--- config.mk ---
export PLATFORM = ihp-sg13g2
export DESIGN_NAME = mux4_rr_arbiter
export DESIGN_NICKNAME = d
export VERILOG_FILES = /design/src/rtl/mux4_arb_pkg.sv /design/src/rtl/mux4_rr_pick.sv /design/src/rtl/mux4_rr_arbiter.sv
export SDC_FILE = /design/constraint.sdc
export NUM_CORES = 1
export LEC_CHECK = 0
export ABC_CLOCK_PERIOD_IN_PS = 1400
export BUFFER_PORTS_ARGS = -buffer_cell sg13g2_buf_2
export CAP_MARGIN = 10
export CORE_AREA = 18 18 81 84
export CTS_BUF_LIST = sg13g2_buf_16
export CTS_CLUSTER_SIZE = 8
export DETAILED_ROUTE_END_ITERATION = 16
export DIE_AREA = 0 0 99 102
export GPL_TIMING_DRIVEN = 0
export PLACE_DENSITY = 0.69
export SYNTH_ARGS = -nofsm -noshare
export SYNTH_HDL_FRONTEND = slang
export SYNTH_SLANG_ARGS = --single-unit
--- constraint.sdc ---
create_clock -name clk -period 1.4 [get_ports clk]
set_input_delay 0.28 -clock clk [delete_from_list [all_inputs] [get_ports clk]]
set_output_delay 0.28 -clock clk [all_outputs]
set_load 0.01 [all_outputs]
--- src/rtl/mux4_arb_pkg.sv ---
// Shared types and sizes for the 4-way round-robin arbiter and its picker.
package mux4_arb_pkg;

    typedef enum logic {
        IDLE  = 1'b0,
        GRANT = 1'b1
    } arb_state_t;

    localparam int NUM_REQ = 4;
    localparam int SEL_W   = 2;

endpackage

--- src/rtl/mux4_rr_pick.sv ---
// Combinational round-robin picker: first active request after 'last', wrapping mod 4.
// Zero latency; no flow control of its own.
module mux4_rr_pick
    import mux4_arb_pkg::*;
(
    input  logic [NUM_REQ-1:0] req,
    input  logic [SEL_W-1:0]   last,
    output logic [SEL_W-1:0]   winner,
    output logic               any
);

    logic             found;
    logic [SEL_W-1:0] idx;

    // k=1..4 visits last+1 .. last+4 (== last), so 'last' has lowest priority.
    always_comb begin
        winner = '0;
        found  = 1'b0;
        idx    = '0;
        any    = |req;
        for (int k = 1; k <= NUM_REQ; k++) begin
            idx = last + SEL_W'(k);
            if (!found && req[idx]) begin
                winner = idx;
                found  = 1'b1;
            end
        end
    end

endmodule

--- src/rtl/mux4_rr_arbiter.sv ---
// Round-robin arbiter driving a registered select into a 4:1 data mux; grant 1 clock after request.
// Holds grant/sel/beat count while out_rdy is low; at most BURST accepted beats per grant.
module mux4_rr_arbiter
    import mux4_arb_pkg::*;
#(
    parameter int DW    = 8,
    parameter int BURST = 4
) (
    input  logic               clk,
    input  logic               rst,
    input  logic [NUM_REQ-1:0] req,
    input  logic [DW-1:0]      din_a,
    input  logic [DW-1:0]      din_b,
    input  logic [DW-1:0]      din_c,
    input  logic [DW-1:0]      din_d,
    input  logic               out_rdy,
    output logic [NUM_REQ-1:0] grant,
    output logic [SEL_W-1:0]   sel,
    output logic [DW-1:0]      dout,
    output logic               dout_vld
);

    localparam int CW = (BURST > 1) ? $clog2(BURST) : 1;

    arb_state_t       state;
    logic [SEL_W-1:0] last;
    logic [CW-1:0]    beat_cnt;
    logic [SEL_W-1:0] winner;
    logic             any;
    logic             accept;
    logic             last_beat;
    logic             release_now;

    mux4_rr_pick u_pick (
        .req    (req),
        .last   (last),
        .winner (winner),
        .any    (any)
    );

    always_comb begin
        dout = din_a;
        case (sel)
            2'd0:    dout = din_a;
            2'd1:    dout = din_b;
            2'd2:    dout = din_c;
            default: dout = din_d;
        endcase
    end

    assign dout_vld    = (state == GRANT) && req[sel];
    assign accept      = dout_vld && out_rdy;
    assign last_beat   = (beat_cnt == CW'(BURST - 1));
    // A dropped request releases even under backpressure.
    assign release_now = !req[sel] || (accept && last_beat);

    always_ff @(posedge clk or posedge rst) begin
        if (rst) begin
            state    <= IDLE;
            grant    <= '0;
            sel      <= '0;
            beat_cnt <= '0;
            last     <= SEL_W'(NUM_REQ - 1);
        end else begin
            case (state)
                IDLE: begin
                    if (any) begin
                        sel      <= winner;
                        grant    <= NUM_REQ'(1) << winner;
                        beat_cnt <= '0;
                        state    <= GRANT;
                    end
                end
                GRANT: begin
                    if (release_now) begin
                        last     <= sel;
                        grant    <= '0;
                        beat_cnt <= '0;
                        state    <= IDLE;
                    end else if (accept) begin
                        beat_cnt <= beat_cnt + CW'(1);
                    end
                end
                default: begin
                    state <= IDLE;
                    grant <= '0;
                end
            endcase
        end
    end

endmodule

--- ihp-sg13g2_excerpts/config.mk ---
# Excerpt of ihp-sg13g2/config.mk
# A value set with ?= is a default, which the design's own settings replace.
export DONT_USE_CELLS += \
sg13g2_lgcp_1 \
sg13g2_sighold \
sg13g2_slgcp_1 \
sg13g2_dfrbp_2
export IO_PLACER_V ?= Metal2
export IO_PLACER_H ?= Metal3
export CORE_MARGIN ?= 17.5
export PLACE_DENSITY ?= 0.65
export MIN_ROUTING_LAYER    ?= Metal2
export MAX_ROUTING_LAYER    ?= Metal5
--- ihp-sg13g2_excerpts/tech.lef ---
# Excerpt of ihp-sg13g2/lef/sg13g2_tech.lef
LAYER Metal2
  TYPE ROUTING ;
  DIRECTION VERTICAL ;
  PITCH 0.48 ;
  WIDTH 0.20 ;
END Metal2
LAYER Metal3
  TYPE ROUTING ;
  DIRECTION HORIZONTAL ;
  PITCH 0.42 ;
  WIDTH 0.20 ;
END Metal3
LAYER Metal4
  TYPE ROUTING ;
  DIRECTION VERTICAL ;
  PITCH 0.48 ;
  WIDTH 0.20 ;
END Metal4
LAYER Metal5
  TYPE ROUTING ;
  DIRECTION HORIZONTAL ;
  PITCH 0.42 ;
  WIDTH 0.20 ;
END Metal5
# Excerpt of ihp-sg13g2/lef/sg13g2_stdcell.lef
SITE CoreSite
  CLASS CORE ;
  SIZE 0.48 BY 3.78 ;
END CoreSite
--- ihp-sg13g2_excerpts/setRC.tcl ---
# Excerpt of ihp-sg13g2/setRC.tcl
# Resistance in kohm and capacitance in pF, per um of wire. Final timing uses extracted values instead.
set_layer_rc -layer Metal2 -resistance 2.53519E-03 -capacitance 1.69121E-04
set_layer_rc -layer Metal3 -resistance 1.54329E-03 -capacitance 1.82832E-04
set_layer_rc -layer Metal4 -resistance 6.31424E-04 -capacitance 1.66454E-04
set_layer_rc -layer Metal5 -resistance 6.84051E-04 -capacitance 8.57431E-05
set_wire_rc -signal -resistance 2.07259E-03 -capacitance 1.73072E-04
set_wire_rc -clock -resistance 2.48603E-03 -capacitance 1.44812E-04
--- ihp-sg13g2_excerpts/cells.lib ---
/* Parts of the Liberty data used for synthesis and timing (excerpt, values as in the source).
   Cells: for some kinds of gate, the type with the most total area after synthesis of run 1. It
   also covers part of the worst setup path after synthesis of run 1. Delay tables are given for
   some arcs of that path. Where several tables fit an arc's edges, the slowest sets its delay;
   tables that set no delay on this path are left out. Everything else is left out. */
/* ihp-sg13g2/lib/sg13g2_stdcell_typ_1p20V_25C.lib */
library (sg13g2_stdcell_typ_1p20V_25C) {
  delay_model : table_lookup;
  capacitive_load_unit (1,pf);
  leakage_power_unit : "1pW";
  time_unit : "1ns";
  voltage_unit : "1V";
  nom_temperature : 25;
  nom_voltage : 1.2;
  operating_conditions (sg13g2_stdcell_typ_1p20V_25C) {
    process : 1;
    temperature : 25;
    voltage : 1.2;
  }
  lu_table_template (TIMING_DELAY_7x7ds1) {
    variable_1 : input_net_transition;
    variable_2 : total_output_net_capacitance;
  }
  cell (sg13g2_a21oi_1) {
    area : 9.072;
    cell_leakage_power : 114.477;
    pin (Y) {
      direction : "output";
      function : "!((A1*A2)+B1)";
    }
    pin (A1) {
      direction : "input";
      capacitance : 0.00301392;
    }
    pin (A2) {
      direction : "input";
      capacitance : 0.00304949;
    }
    pin (B1) {
      direction : "input";
      capacitance : 0.00287829;
    }
  }
  cell (sg13g2_dfrbpq_1) {
    area : 48.9888;
    cell_leakage_power : 510.516;
    pin (Q) {
      direction : "output";
      function : "IQ";
    }
    pin (CLK) {
      direction : "input";
      capacitance : 0.00276968;
    }
    pin (D) {
      direction : "input";
      capacitance : 0.00141962;
    }
    pin (RESET_B) {
      direction : "input";
      capacitance : 0.00508666;
    }
    ff (IQ,IQN) {
      clear : "RESET_B'";
      clocked_on : "CLK";
      next_state : "D";
    }
  }
  cell (sg13g2_mux2_1) {
    area : 18.144;
    pin (X) {
      direction : "output";
      function : "(!S*A0)+(S*A1)";
      timing () {
        related_pin : "S";
        timing_sense : negative_unate;
        timing_type : combinational;
        when : "(A0 * !A1)";
        cell_fall (TIMING_DELAY_7x7ds1) {
          index_1 ("0.0186, 0.0966, 0.174, 0.3294, 0.6408, 1.263, 2.5074");
          index_2 ("0.001, 0.0234, 0.039, 0.0648, 0.108, 0.18, 0.3");
          values ( \
            "0.138607, 0.204684, 0.240811, 0.299048, 0.395457, 0.555442, 0.821987", \
            "0.171992, 0.237997, 0.274246, 0.332492, 0.428918, 0.58914, 0.855724", \
            "0.193266, 0.259153, 0.295551, 0.353757, 0.450214, 0.610351, 0.876965", \
            "0.223782, 0.289763, 0.326061, 0.384371, 0.480781, 0.640974, 0.90745", \
            "0.268417, 0.334422, 0.370815, 0.429111, 0.525507, 0.685743, 0.952196", \
            "0.330238, 0.396961, 0.433315, 0.491585, 0.588106, 0.748273, 1.01484", \
            "0.412935, 0.481315, 0.517845, 0.576458, 0.672935, 0.833431, 1.0999" \
          );
        }
      }
    }
    pin (A0) {
      direction : "input";
      capacitance : 0.00278055;
    }
    pin (A1) {
      direction : "input";
      capacitance : 0.00288461;
    }
    pin (S) {
      direction : "input";
      capacitance : 0.00505031;
    }
  }
  cell (sg13g2_mux4_1) {
    area : 38.1024;
    cell_leakage_power : 464.975;
    pin (X) {
      direction : "output";
      function : "(A0*(!S0*!S1))+(A1*(S0*!S1))+(A2*(!S0*S1))+(A3*(S0*S1))";
    }
    pin (A0) {
      direction : "input";
      capacitance : 0.0027824;
    }
    pin (A1) {
      direction : "input";
      capacitance : 0.00275974;
    }
    pin (A2) {
      direction : "input";
      capacitance : 0.00278105;
    }
    pin (A3) {
      direction : "input";
      capacitance : 0.00284281;
    }
    pin (S0) {
      direction : "input";
      capacitance : 0.00824878;
    }
    pin (S1) {
      direction : "input";
      capacitance : 0.00501805;
    }
  }
  cell (sg13g2_o21ai_1) {
    area : 9.072;
    cell_leakage_power : 126.64;
    pin (Y) {
      direction : "output";
      function : "!((A1+A2)*B1)";
      timing () {
        related_pin : "A2";
        timing_sense : negative_unate;
        timing_type : combinational;
        cell_rise (TIMING_DELAY_7x7ds1) {
          index_1 ("0.0186, 0.0966, 0.174, 0.3294, 0.6408, 1.263, 2.5074");
          index_2 ("0.001, 0.0234, 0.039, 0.0648, 0.108, 0.18, 0.3");
          values ( \
            "0.0584838, 0.216364, 0.323736, 0.501108, 0.797254, 1.29094, 2.11355", \
            "0.0878974, 0.251992, 0.359716, 0.537206, 0.834034, 1.32767, 2.1505", \
            "0.108542, 0.286795, 0.394957, 0.572486, 0.869307, 1.3633, 2.186", \
            "0.138326, 0.351492, 0.466028, 0.646014, 0.942668, 1.43697, 2.25916", \
            "0.182284, 0.454787, 0.590403, 0.787454, 1.09313, 1.58775, 2.4096", \
            "0.246029, 0.602823, 0.773941, 1.01491, 1.36082, 1.8818, 2.7062", \
            "0.341258, 0.812032, 1.03885, 1.34698, 1.78162, 2.39048, 3.28783" \
          );
        }
      }
    }
    pin (A1) {
      direction : "input";
      capacitance : 0.00337155;
    }
    pin (A2) {
      direction : "input";
      capacitance : 0.0033406;
    }
    pin (B1) {
      direction : "input";
      capacitance : 0.00320963;
    }
  }
}
Yosys cells after proc, flatten, opt, wreduce, memory -nomap -nowiden. Index checks and enable logic that the tools add are counted.

Register bits: 11. Bits of input ports: 39. Output and inout port bits: 15. Word-level logic and storage cells: 67.

Add/subtract/negate cells: 4. $lt $le $gt $ge: 5. Eq/ne operators: 6. Shift operators: 1. Mux-type cells: 28. Bitwise gates (word level): 1. Reductions and logical operators: 17.

Operator list (number): 8-bit one-hot mux with 3 select lines (1); 2-bit by 3-bit less-than comparator with 1-bit output, second input constant (5); 2-bit 2-to-1 mux (7); 1-bit binary-select mux with 2-bit select (5); 1-bit 2-to-1 mux (10); 4-bit 2-to-1 mux (2); 4-bit one-hot mux with 2 select lines (1); 2-bit AND reduction (4); 1-bit logical AND (6); 2-bit by 1-bit adder with 2-bit output, second input constant (2); 2-bit adder, second input constant (2); 2-bit equality test, second input constant (2); 1-bit logical NOT (4); 2-bit one-hot mux with 2 select lines (1); 4-bit OR reduction (1); 1-bit by 2-bit << shifter with 4-bit output, first input constant (1); 3-bit by 1-bit != test with 1-bit output, second input constant (1); 2-bit by 1-bit equality test with 1-bit output, second input constant (1); 2-bit logical NOT (1); 2-bit by 1-bit != test with 1-bit output, second input constant (1); 2-bit != test, second input constant (1); 1-bit one-hot mux with 2 select lines (1); 1-bit logical OR (1); 1-bit inverter (1).

Depth between registers and ports, before layout. Gate-level depths: netlist of run 1.

Depth in word-level cells: 16. Depth in mapped cells: 5. Depth with buffers taken out: 4.

Cells and area by module. Synthesis of run 1 repeated with hierarchy kept, for this count alone.

Cell total of the unflattened synthesis: 88. Area, all modules: 1536.6 µm².

Modules (own cells, without submodules): mux4_rr_arbiter (times used 1, cells an instance 74, area each 1400.6 µm², seq. area each 538.9 µm²); mux4_rr_pick (times used 1, cells an instance 14, area each 136.0 µm², seq. area each 0.0 µm²).

Least setup slack after synthesis of run 1. No wires, ideal clock.

Kind: input to register. Start: input req[3]. End: register last[1]. Setup time: 0.122 ns. Arrival: 0.950 ns. Required time: 1.278 ns. Path slack: 0.328 ns. Stages on the path: 3. Path buffers: 0. Cells stage by stage: mux4_1 -> o21ai_1 -> mux2_1.

Cells in the longest elaborated chain, start to end: 7. Elaborated cells on any way between the ends: 8. Those cells by class: 2 x mux; 6 x reduce/logical.

Ends and longest elaborated chain: from (decl) (line mux4_rr_arbiter.sv:11) `input logic [NUM_REQ-1:0] req,`; 1-bit binary-select mux with 2-bit select * (line mux4_rr_arbiter.sv:51, mux4_rr_arbiter.sv:55); 1-bit 2-to-1 mux (implied by the code) * (line mux4_rr_arbiter.sv:51, mux4_rr_arbiter.sv:55); 1-bit logical AND (line mux4_rr_arbiter.sv:51) `assign dout_vld = (state == GRANT) && req[sel];`; 1-bit logical AND (line mux4_rr_arbiter.sv:52) `assign accept = dout_vld && out_rdy;`; 1-bit logical AND (line mux4_rr_arbiter.sv:55) `assign release_now = !req[sel] || (accept && last_beat);`; 1-bit logical OR * (line mux4_rr_arbiter.sv:55); 2-bit AND reduction (no source line) *; to (signal assigned) (line mux4_rr_arbiter.sv:63) `last <= SEL_W'(NUM_REQ - 1);`; to (signal assigned) (line mux4_rr_arbiter.sv:76) `last <= sel;`; to (decl) (line mux4_rr_arbiter.sv:26) `logic [SEL_W-1:0] last;`.

Mark *: on every way between the ends. The rest lies on a longest branch, timed or not. The select of a mux whose other input is x is not followed. A chain may end at the register's enable or synchronous reset.

Worst setup path after layout of run 1.
Start: register sel[1]. End: output dout_vld.

Cells in the longest elaborated chain, start to end: 3.

Ends and longest elaborated chain: from (decl) (line mux4_rr_arbiter.sv:18) `output logic [SEL_W-1:0] sel,`; from (signal assigned) (line mux4_rr_arbiter.sv:68) `sel <= winner;`; 1-bit binary-select mux with 2-bit select (line mux4_rr_arbiter.sv:51); 1-bit 2-to-1 mux (implied by the code) (line mux4_rr_arbiter.sv:51); 1-bit logical AND (line mux4_rr_arbiter.sv:51); to (decl) (line mux4_rr_arbiter.sv:20) `output logic dout_vld`.

No other way between the ends. The select of a mux whose other input is x is not followed.

Cells and area after synthesis of run 1, for the excerpt's cell types.
Instances and area: dfrbpq_1 (number 11, area of all instances 538.9 µm²); mux4_1 (number 9, area of all instances 342.9 µm²); o21ai_1 (number 8, area of all instances 72.6 µm²); a21oi_1 (number 6, area of all instances 54.4 µm²); mux2_1 (number 2, area of all instances 36.3 µm²); types not in the excerpt (18) (number 47, area of all instances 422.7 µm²); total (number 83, area of all instances 1467.8 µm²).

Worst setup path after synthesis of run 1, arc by arc. No wires, ideal clock.

Kind: input to register. Input arrival: 0.2800 ns.

Arc by arc: mux4_1 (timing arc A3 to X, edges fall to fall, slew at the input 0.0000 ns, fanout 6, load capacitance 0.0175 pF, cell delay 0.2239 ns, arrival at the output 0.5039 ns); o21ai_1 (timing arc A2 to Y, edges fall to rise, slew at the input 0.0828 ns, fanout 7, load capacitance 0.0221 pF, cell delay 0.2365 ns, arrival at the output 0.7404 ns); mux2_1 (timing arc S to X, edges rise to fall, slew at the input 0.2507 ns, fanout 1, load capacitance 0.0014 pF, cell delay 0.2096 ns, arrival at the output 0.9500 ns).

Arrival: 0.9500 ns. Required time: 1.2779 ns. Path slack: 0.3279 ns.

==> results of run 1 <==
[worst max path at each step]
stage,startpoint,to,slack [ps],depth (start not counted)
final,sel[1],dout_vld,110,5
after global routing,sel[1],dout_vld,10,5
after floorplan,req[3],last[1],330,3
after global placement,req[3],last[1],100,4
after CTS,sel[1],dout_vld,70,5
after detailed placement,sel[1],last[1],-110,5
[tightest hold or removal path, stage by stage, from the launching register on]
cell and delay (ps):
dfrbpq_1 170, inv_1 30, nor3_1 40, a21o_1 70
[cell usage after synthesis]
library cell and instances:
o21ai_1 8, buf_8 1, nor2b_1 2, inv_1 10, and2_1 4, a21oi_1 6
mux4_1 9, dfrbpq_1 11, a21o_1 3, or4_1 1, mux2_1 2, or3_1 2
or2_1 1, a22oi_1 1, nor3_1 2, nand2_1 7, nand3_1 2, buf_1 2
nand3b_1 1, nand2b_1 1, nor2_1 3, nand4_1 3, a221oi_1 1
[sequential cells by signal (all words and copies together) (netlist names)]
register,count
grant,4
last,2
beat_cnt,2
sel,2
state,1
[through the flow]
step / util [%] / hold WS [ps] / cell area (µm²)
after floorplan: - / 290 / 1470
after global placement: 48.6 / 326 / 1950
after detailed placement: 49.1 / 339 / 1970
after CTS: 53.0 / 347 / 2120
after global routing: 53.3 / 366 / 2140
final: 53.3 / 348 / 2140
[cell families after synthesis]
logic type,synth area share (%)
AOI/OAI and AO/OA,13.0
and+or+nand+nor,18.2
buffers and inverters,6.30
DFF,36.7
muxes,25.8
[report_power, final]
part	switching (mW)	total [mW]	internal, mW
Clock	0.0935	0.407	0.314
Sequential	0.0884	0.704	0.616
Combinational	0.413	0.949	0.536
[per-layer routing]
metal   wire length (µm)  vias to the layer above  global-route usage, %
Metal1                 -                      452                      -
Metal2              2070                      403                   13.3
Metal3              2050                        4                   9.44
Metal4                 5                        0                      0
Metal5                 0                        -                      0
[repair_timing]
| action | CTS | global route |
|---|---|---|
| setup endpoints to repair | 8 | 1 |
| pin swaps | 1 | 0 |
| cloned | 0 | 0 |
| gates resized for setup | 2 | 0 |
| setup buffers | 1 | 2 |
[cell type report]
| type | instances | area, µm² |
|---|---|---|
| Fill cell | 237 | 1870 |
| Multi-Input combinational cell | 59 | 836 |
| Sequential cell | 11 | 539 |
| Timing Repair Buffer | 59 | 530 |
| Clock buffer | 3 | 136 |
| Inverter | 10 | 54.4 |
| Buffer | 3 | 38.1 |
| Clock inverter | 1 | 5.44 |
==> impl_metrics.py, run 1 <==
metrics = {
    "outcome": {
        "status": "completed",
    },
    "critical_path": {
        "crit_path_top_delay_cell": "mux4_1",
        "path_buf_inv": 3,
        "reg2reg_depth": 6,
        "critPathRequiredTime_ps": 1120,
        "path_max_fanout": 8,
        "cp_top_family": "buffers and inverters",
        "path_cells": "buf_8, buf_2, mux4_1, and2_1, buf_2",
        "rrSetupSlack_ps": 160,
        "crit_type": "reg -> out",
        "r2r_end": "last[1]",
        "cp_common_cell": "buf_2",
        "slowest_delay_ps": 240,
        "worst_setup_path_end_kind": "output port",
        "cp-start-kind": "flop",
        "reg2reg_from": "sel[1]",
        "critPathArrivalTime_ps": 1010,
    },
    "global_route": {
        "grt_start_max_net_pins": 9,
        "overflow": 0,
        "grt_pass1_vias": 884,
        "gr-usage-all-layers_pct": 5.59,
        "antenna_found_initial": 0,
        "grt_pass1_wl_um": 6180,
    },
    "sta": {
        "slew_violations": 0,
        "worst_pin_slew_ps": 303,
        "clock_skew_ps": 1.34,
        "period_needed_ps": 1290,
        "fmaxAchievable_ghz": 0.773,
        "finalHoldViolCount": 0,
        "fin_ws_ps": 106,
        "relSlewSlack_pct": 87.9,
        "setup_viol": 0,
        "fanout_violations": 0,
        "rsz0062_at_grt": "no",
        "setup_tns_ps": 0,
        "finalCritPeriodShare_pct": 92.4,
    },
    "placement": {
        "place_ws_ps": -106,
        "dpl.cell_count": 139,
        "place_congestion": 0.481,
        "portBuffers": 53,
        "dp_hpwl_um": 3490,
    },
    "layout": {
        "drive_gt1_share_pct": 41.1,
        "final_cell_mix": "buf_2 (56), inv_1 (11), dfrbpq_1 (11)",
        "fin_cells": 146,
        "final_common_cell": "buf_2",
        "final_nets": 186,
        "area_growth_pct": 45.7,
        "diodes": 0,
    },
    "clock_tree": {
        "cts_sinks": 11,
        "cts_root_buffer": "buf_16",
        "cts_hold_buffers": 0,
        "cts_tree": "done",
        "cts_buffers": 3,
        "clkLatencyLatePin_ps": 120,
        "path_clk_slew_ps": 20,
        "clk_path_buf_depth": 2,
        "h-tree-depth": 1,
    },
    "detailed_routing": {
        "routed_wl_um": 4120,
        "viasPerCell": 5.88,
        "drt_pass1_iterations": 4,
        "drtAntennaViolNets": 0,
        "drt-wirelength-per-cell_um": 28.2,
        "remaining_drc_errors": 0,
        "initialDrtViolationCount": 26,
        "vias": 859,
    },
    "die": {
        "tap_cells": 0,
        "num_rows": 17,
        "die_area_mm2": 0.0101,
        "core_mm2": 0.00401,
        "start_util_pct": 36.6,
        "ioPinCount": 54,
        "die_x_um": 99,
        "die_y_um": 102,
    },
    "worst_hold_path": {
        "hold_class": "reg -> reg",
        "hold_start": "grant[0]",
        "min_to": "grant[0]",
        "hold_path_depth": 3,
    },
    "yosys": {
        "ys_ff_latch": 11,
        "netlist-cell-type-count": 23,
        "postSynthAreaPerCell_um2": 17.7,
        "ys_warn_count": 1,
        "synthTopCellsByArea": "dfrbpq_1 (37%), mux4_1 (23%), o21ai_1 (4.9%)",
        "synth_area_leader_cell": "dfrbpq_1",
        "synthesis.nets": 122,
        "synth_top_area_share_pct": 36.7,
        "syn_area_mm2": 0.00147,
        "synth_cells": 83,
        "seq_area_frac_synth_pct": 36.7,
    },
    "power_and_ir_drop": {
        "ir_drop_v": 0.00551,
        "p_total_mw": 2.06,
        "power_density_mw_per_mm2": 963,
        "p_leak_nw": 131,
    },
    "flow_run": {
        "maxCapViolations": 0,
    },
}
(Power assumes the default switching activity.)
==> run 2: changes to the inputs <==
--- a/config.mk
+++ b/config.mk
@@ -6,7 +6,7 @@
 export NUM_CORES = 1
 export LEC_CHECK = 0
 export ABC_CLOCK_PERIOD_IN_PS = 1400
-export BUFFER_PORTS_ARGS = -buffer_cell sg13g2_buf_2
+export BUFFER_PORTS_ARGS = -buffer_cell sg13g2_buf_1
 export CAP_MARGIN = 10
 export CORE_AREA = 18 18 81 84
 export CTS_BUF_LIST = sg13g2_buf_16
==> impl_metrics.py, run 2 (synthesis gave the netlist of run 1 again) <==
metrics = {
    "die": {
        "core_mm2": 0.00401,
        "tap_cells": 0,
        "start_util_pct": 36.6,
        "die_y_um": 102,
        "ioPinCount": 54,
        "num_rows": 17,
        "die_x_um": 99,
        "die_area_mm2": 0.0101,
    },
    "clock_tree": {
        "clkLatencyLatePin_ps": 120,
        "cts_root_buffer": "buf_16",
        "cts_sinks": 11,
        "path_clk_slew_ps": 20,
        "clk_path_buf_depth": 2,
        "cts_buffers": 3,
        "h-tree-depth": 1,
        "cts_hold_buffers": 0,
        "cts_tree": "done",
    },
    "critical_path": {
        "critPathRequiredTime_ps": 1120,
        "cp-start-kind": "flop",
        "path_max_fanout": 8,
        "worst_setup_path_end_kind": "output port",
        "critPathArrivalTime_ps": 1030,
        "crit_type": "reg -> out",
    },
    "detailed_routing": {
        "initialDrtViolationCount": 57,
        "wl_metal3_um": 2050,
        "metal4_length_um": 94,
        "drtAntennaViolNets": 0,
        "drt_pass1_iterations": 4,
        "vias": 865,
        "metal2_length_um": 1710,
        "remaining_drc_errors": 0,
        "viasPerCell": 5.97,
        "drt-wirelength-per-cell_um": 26.6,
        "routed_wl_um": 3850,
    },
    "flow_run": {
        "maxCapViolations": 0,
    },
    "power_and_ir_drop": {
        "pwr-share-seq_pct": 35.1,
        "clock_power_share_pct": 20.4,
        "p_leak_nw": 135,
        "sw_frac_of_total_pct": 28.8,
        "comb_power_share_pct": 44.6,
        "ir_drop_v": 0.00973,
        "switching_power_mw": 0.571,
        "p_total_mw": 1.98,
        "p_int_mw": 1.41,
        "power_density_mw_per_mm2": 974,
    },
    "outcome": {
        "status": "completed",
    },
    "layout": {
        "diodes": 0,
        "final_nets": 185,
        "drive_gt1_share_pct": 5.52,
        "regMostFlops": "grant",
        "largest_register_ffs": 4,
        "final_common_cell": "buf_1",
        "fin_cells": 145,
        "final_cell_mix": "buf_1 (56), inv_1 (11), dfrbpq_1 (11)",
        "area_growth_pct": 38.8,
        "fillers": 232,
    },
    "global_route": {
        "antenna_found_initial": 0,
        "grt_pass1_wl_um": 5840,
        "grt_start_max_net_pins": 9,
        "overflow": 0,
        "gr-usage-all-layers_pct": 5.31,
        "grt_pass1_vias": 872,
    },
    "sta": {
        "period_needed_ps": 1310,
        "fanout_violations": 0,
        "holdWs_ps": 325,
        "worst_pin_slew_ps": 309,
        "relSlewSlack_pct": 87.7,
        "fmaxAchievable_ghz": 0.765,
        "slew_violations": 0,
        "rsz0062_at_grt": "no",
        "finalHoldViolCount": 0,
        "setup_viol": 0,
        "finalCritPeriodShare_pct": 93.3,
        "clock_skew_ps": 0.273,
    },
    "placement": {
        "place_congestion": 0.476,
        "dp_hpwl_um": 3330,
        "portBuffers": 53,
        "dpl.cell_count": 139,
    },
    "worst_hold_path": {
        "hold_class": "reg -> reg",
    },
}
[run 2: layer usage]
| layer | vias to the layer above | part of all wire, % | global-route usage, % |
|---|---|---|---|
| Metal1 | 448 | - | - |
| Metal2 | 392 | 44 | 12.4 |
| Metal3 | 25 | 53 | 9.10 |
| Metal4 | 0 | 2.4 | 0 |
| Metal5 | - | 0 | 0 |
[run 2: critical path: stages (launching register included)]
cell,delay (ps)
dfrbpq_1,220
buf_1,150
buf_2,190
mux4_1,250
buf_1,90
[run 2: final timing paths]
check / startpoint / to / slack [ps] / depth (start not counted)
min in group asynchronous: rst / sel[0] / 440 / 2
max reg2reg: sel[1] / grant[1] / 180 / 7
max: sel[0] / dout[6] / 90 / 4
min reg2reg: state / sel[0] / 320 / 1
max in group asynchronous: rst / beat_cnt[1] / 680 / 3
min: state / sel[0] / 320 / 1
[run 2: metrics by stage]
stage	setup WS, ps	cell area [µm²]	TNS, ps	util, %
finish	93.5	2040	0	50.8
global route	31.6	2040	0	50.8
CTS	3.69	2040	0	50.8
detailed placement	-60.8	1870	-223	46.7
global placement	83.1	1850	0	46.2
floorplan	328	1470	0	-
[run 2: cell type report]
type                    count  area [µm²]  area share [%]
multi-input cells          59         836            41.1
inverters                  10        54.4            2.67
repair buffers             58         428            21.0
plain buffers               3        38.1            1.87
clock inverters             1        5.44           0.267
clock buffers               3         136            6.68
flip-flops and latches     11         539            26.4
[run 2: power by group through the flow]
stage               registers, mW  logic, mW  clock network, mW
floorplan                   0.696      0.608                  0
global placement            0.695      0.830                  0
detailed placement          0.698      0.868                  0
CTS                         0.694      0.889              0.412
global route                0.708      0.969              0.424
finish                      0.696      0.884              0.405
[run 2: what timing repair did]
action	in CTS	in global routing
setup buffers	2	0
pin swaps	1	0
resized for setup	1	1
setup endpoints to repair	6	1
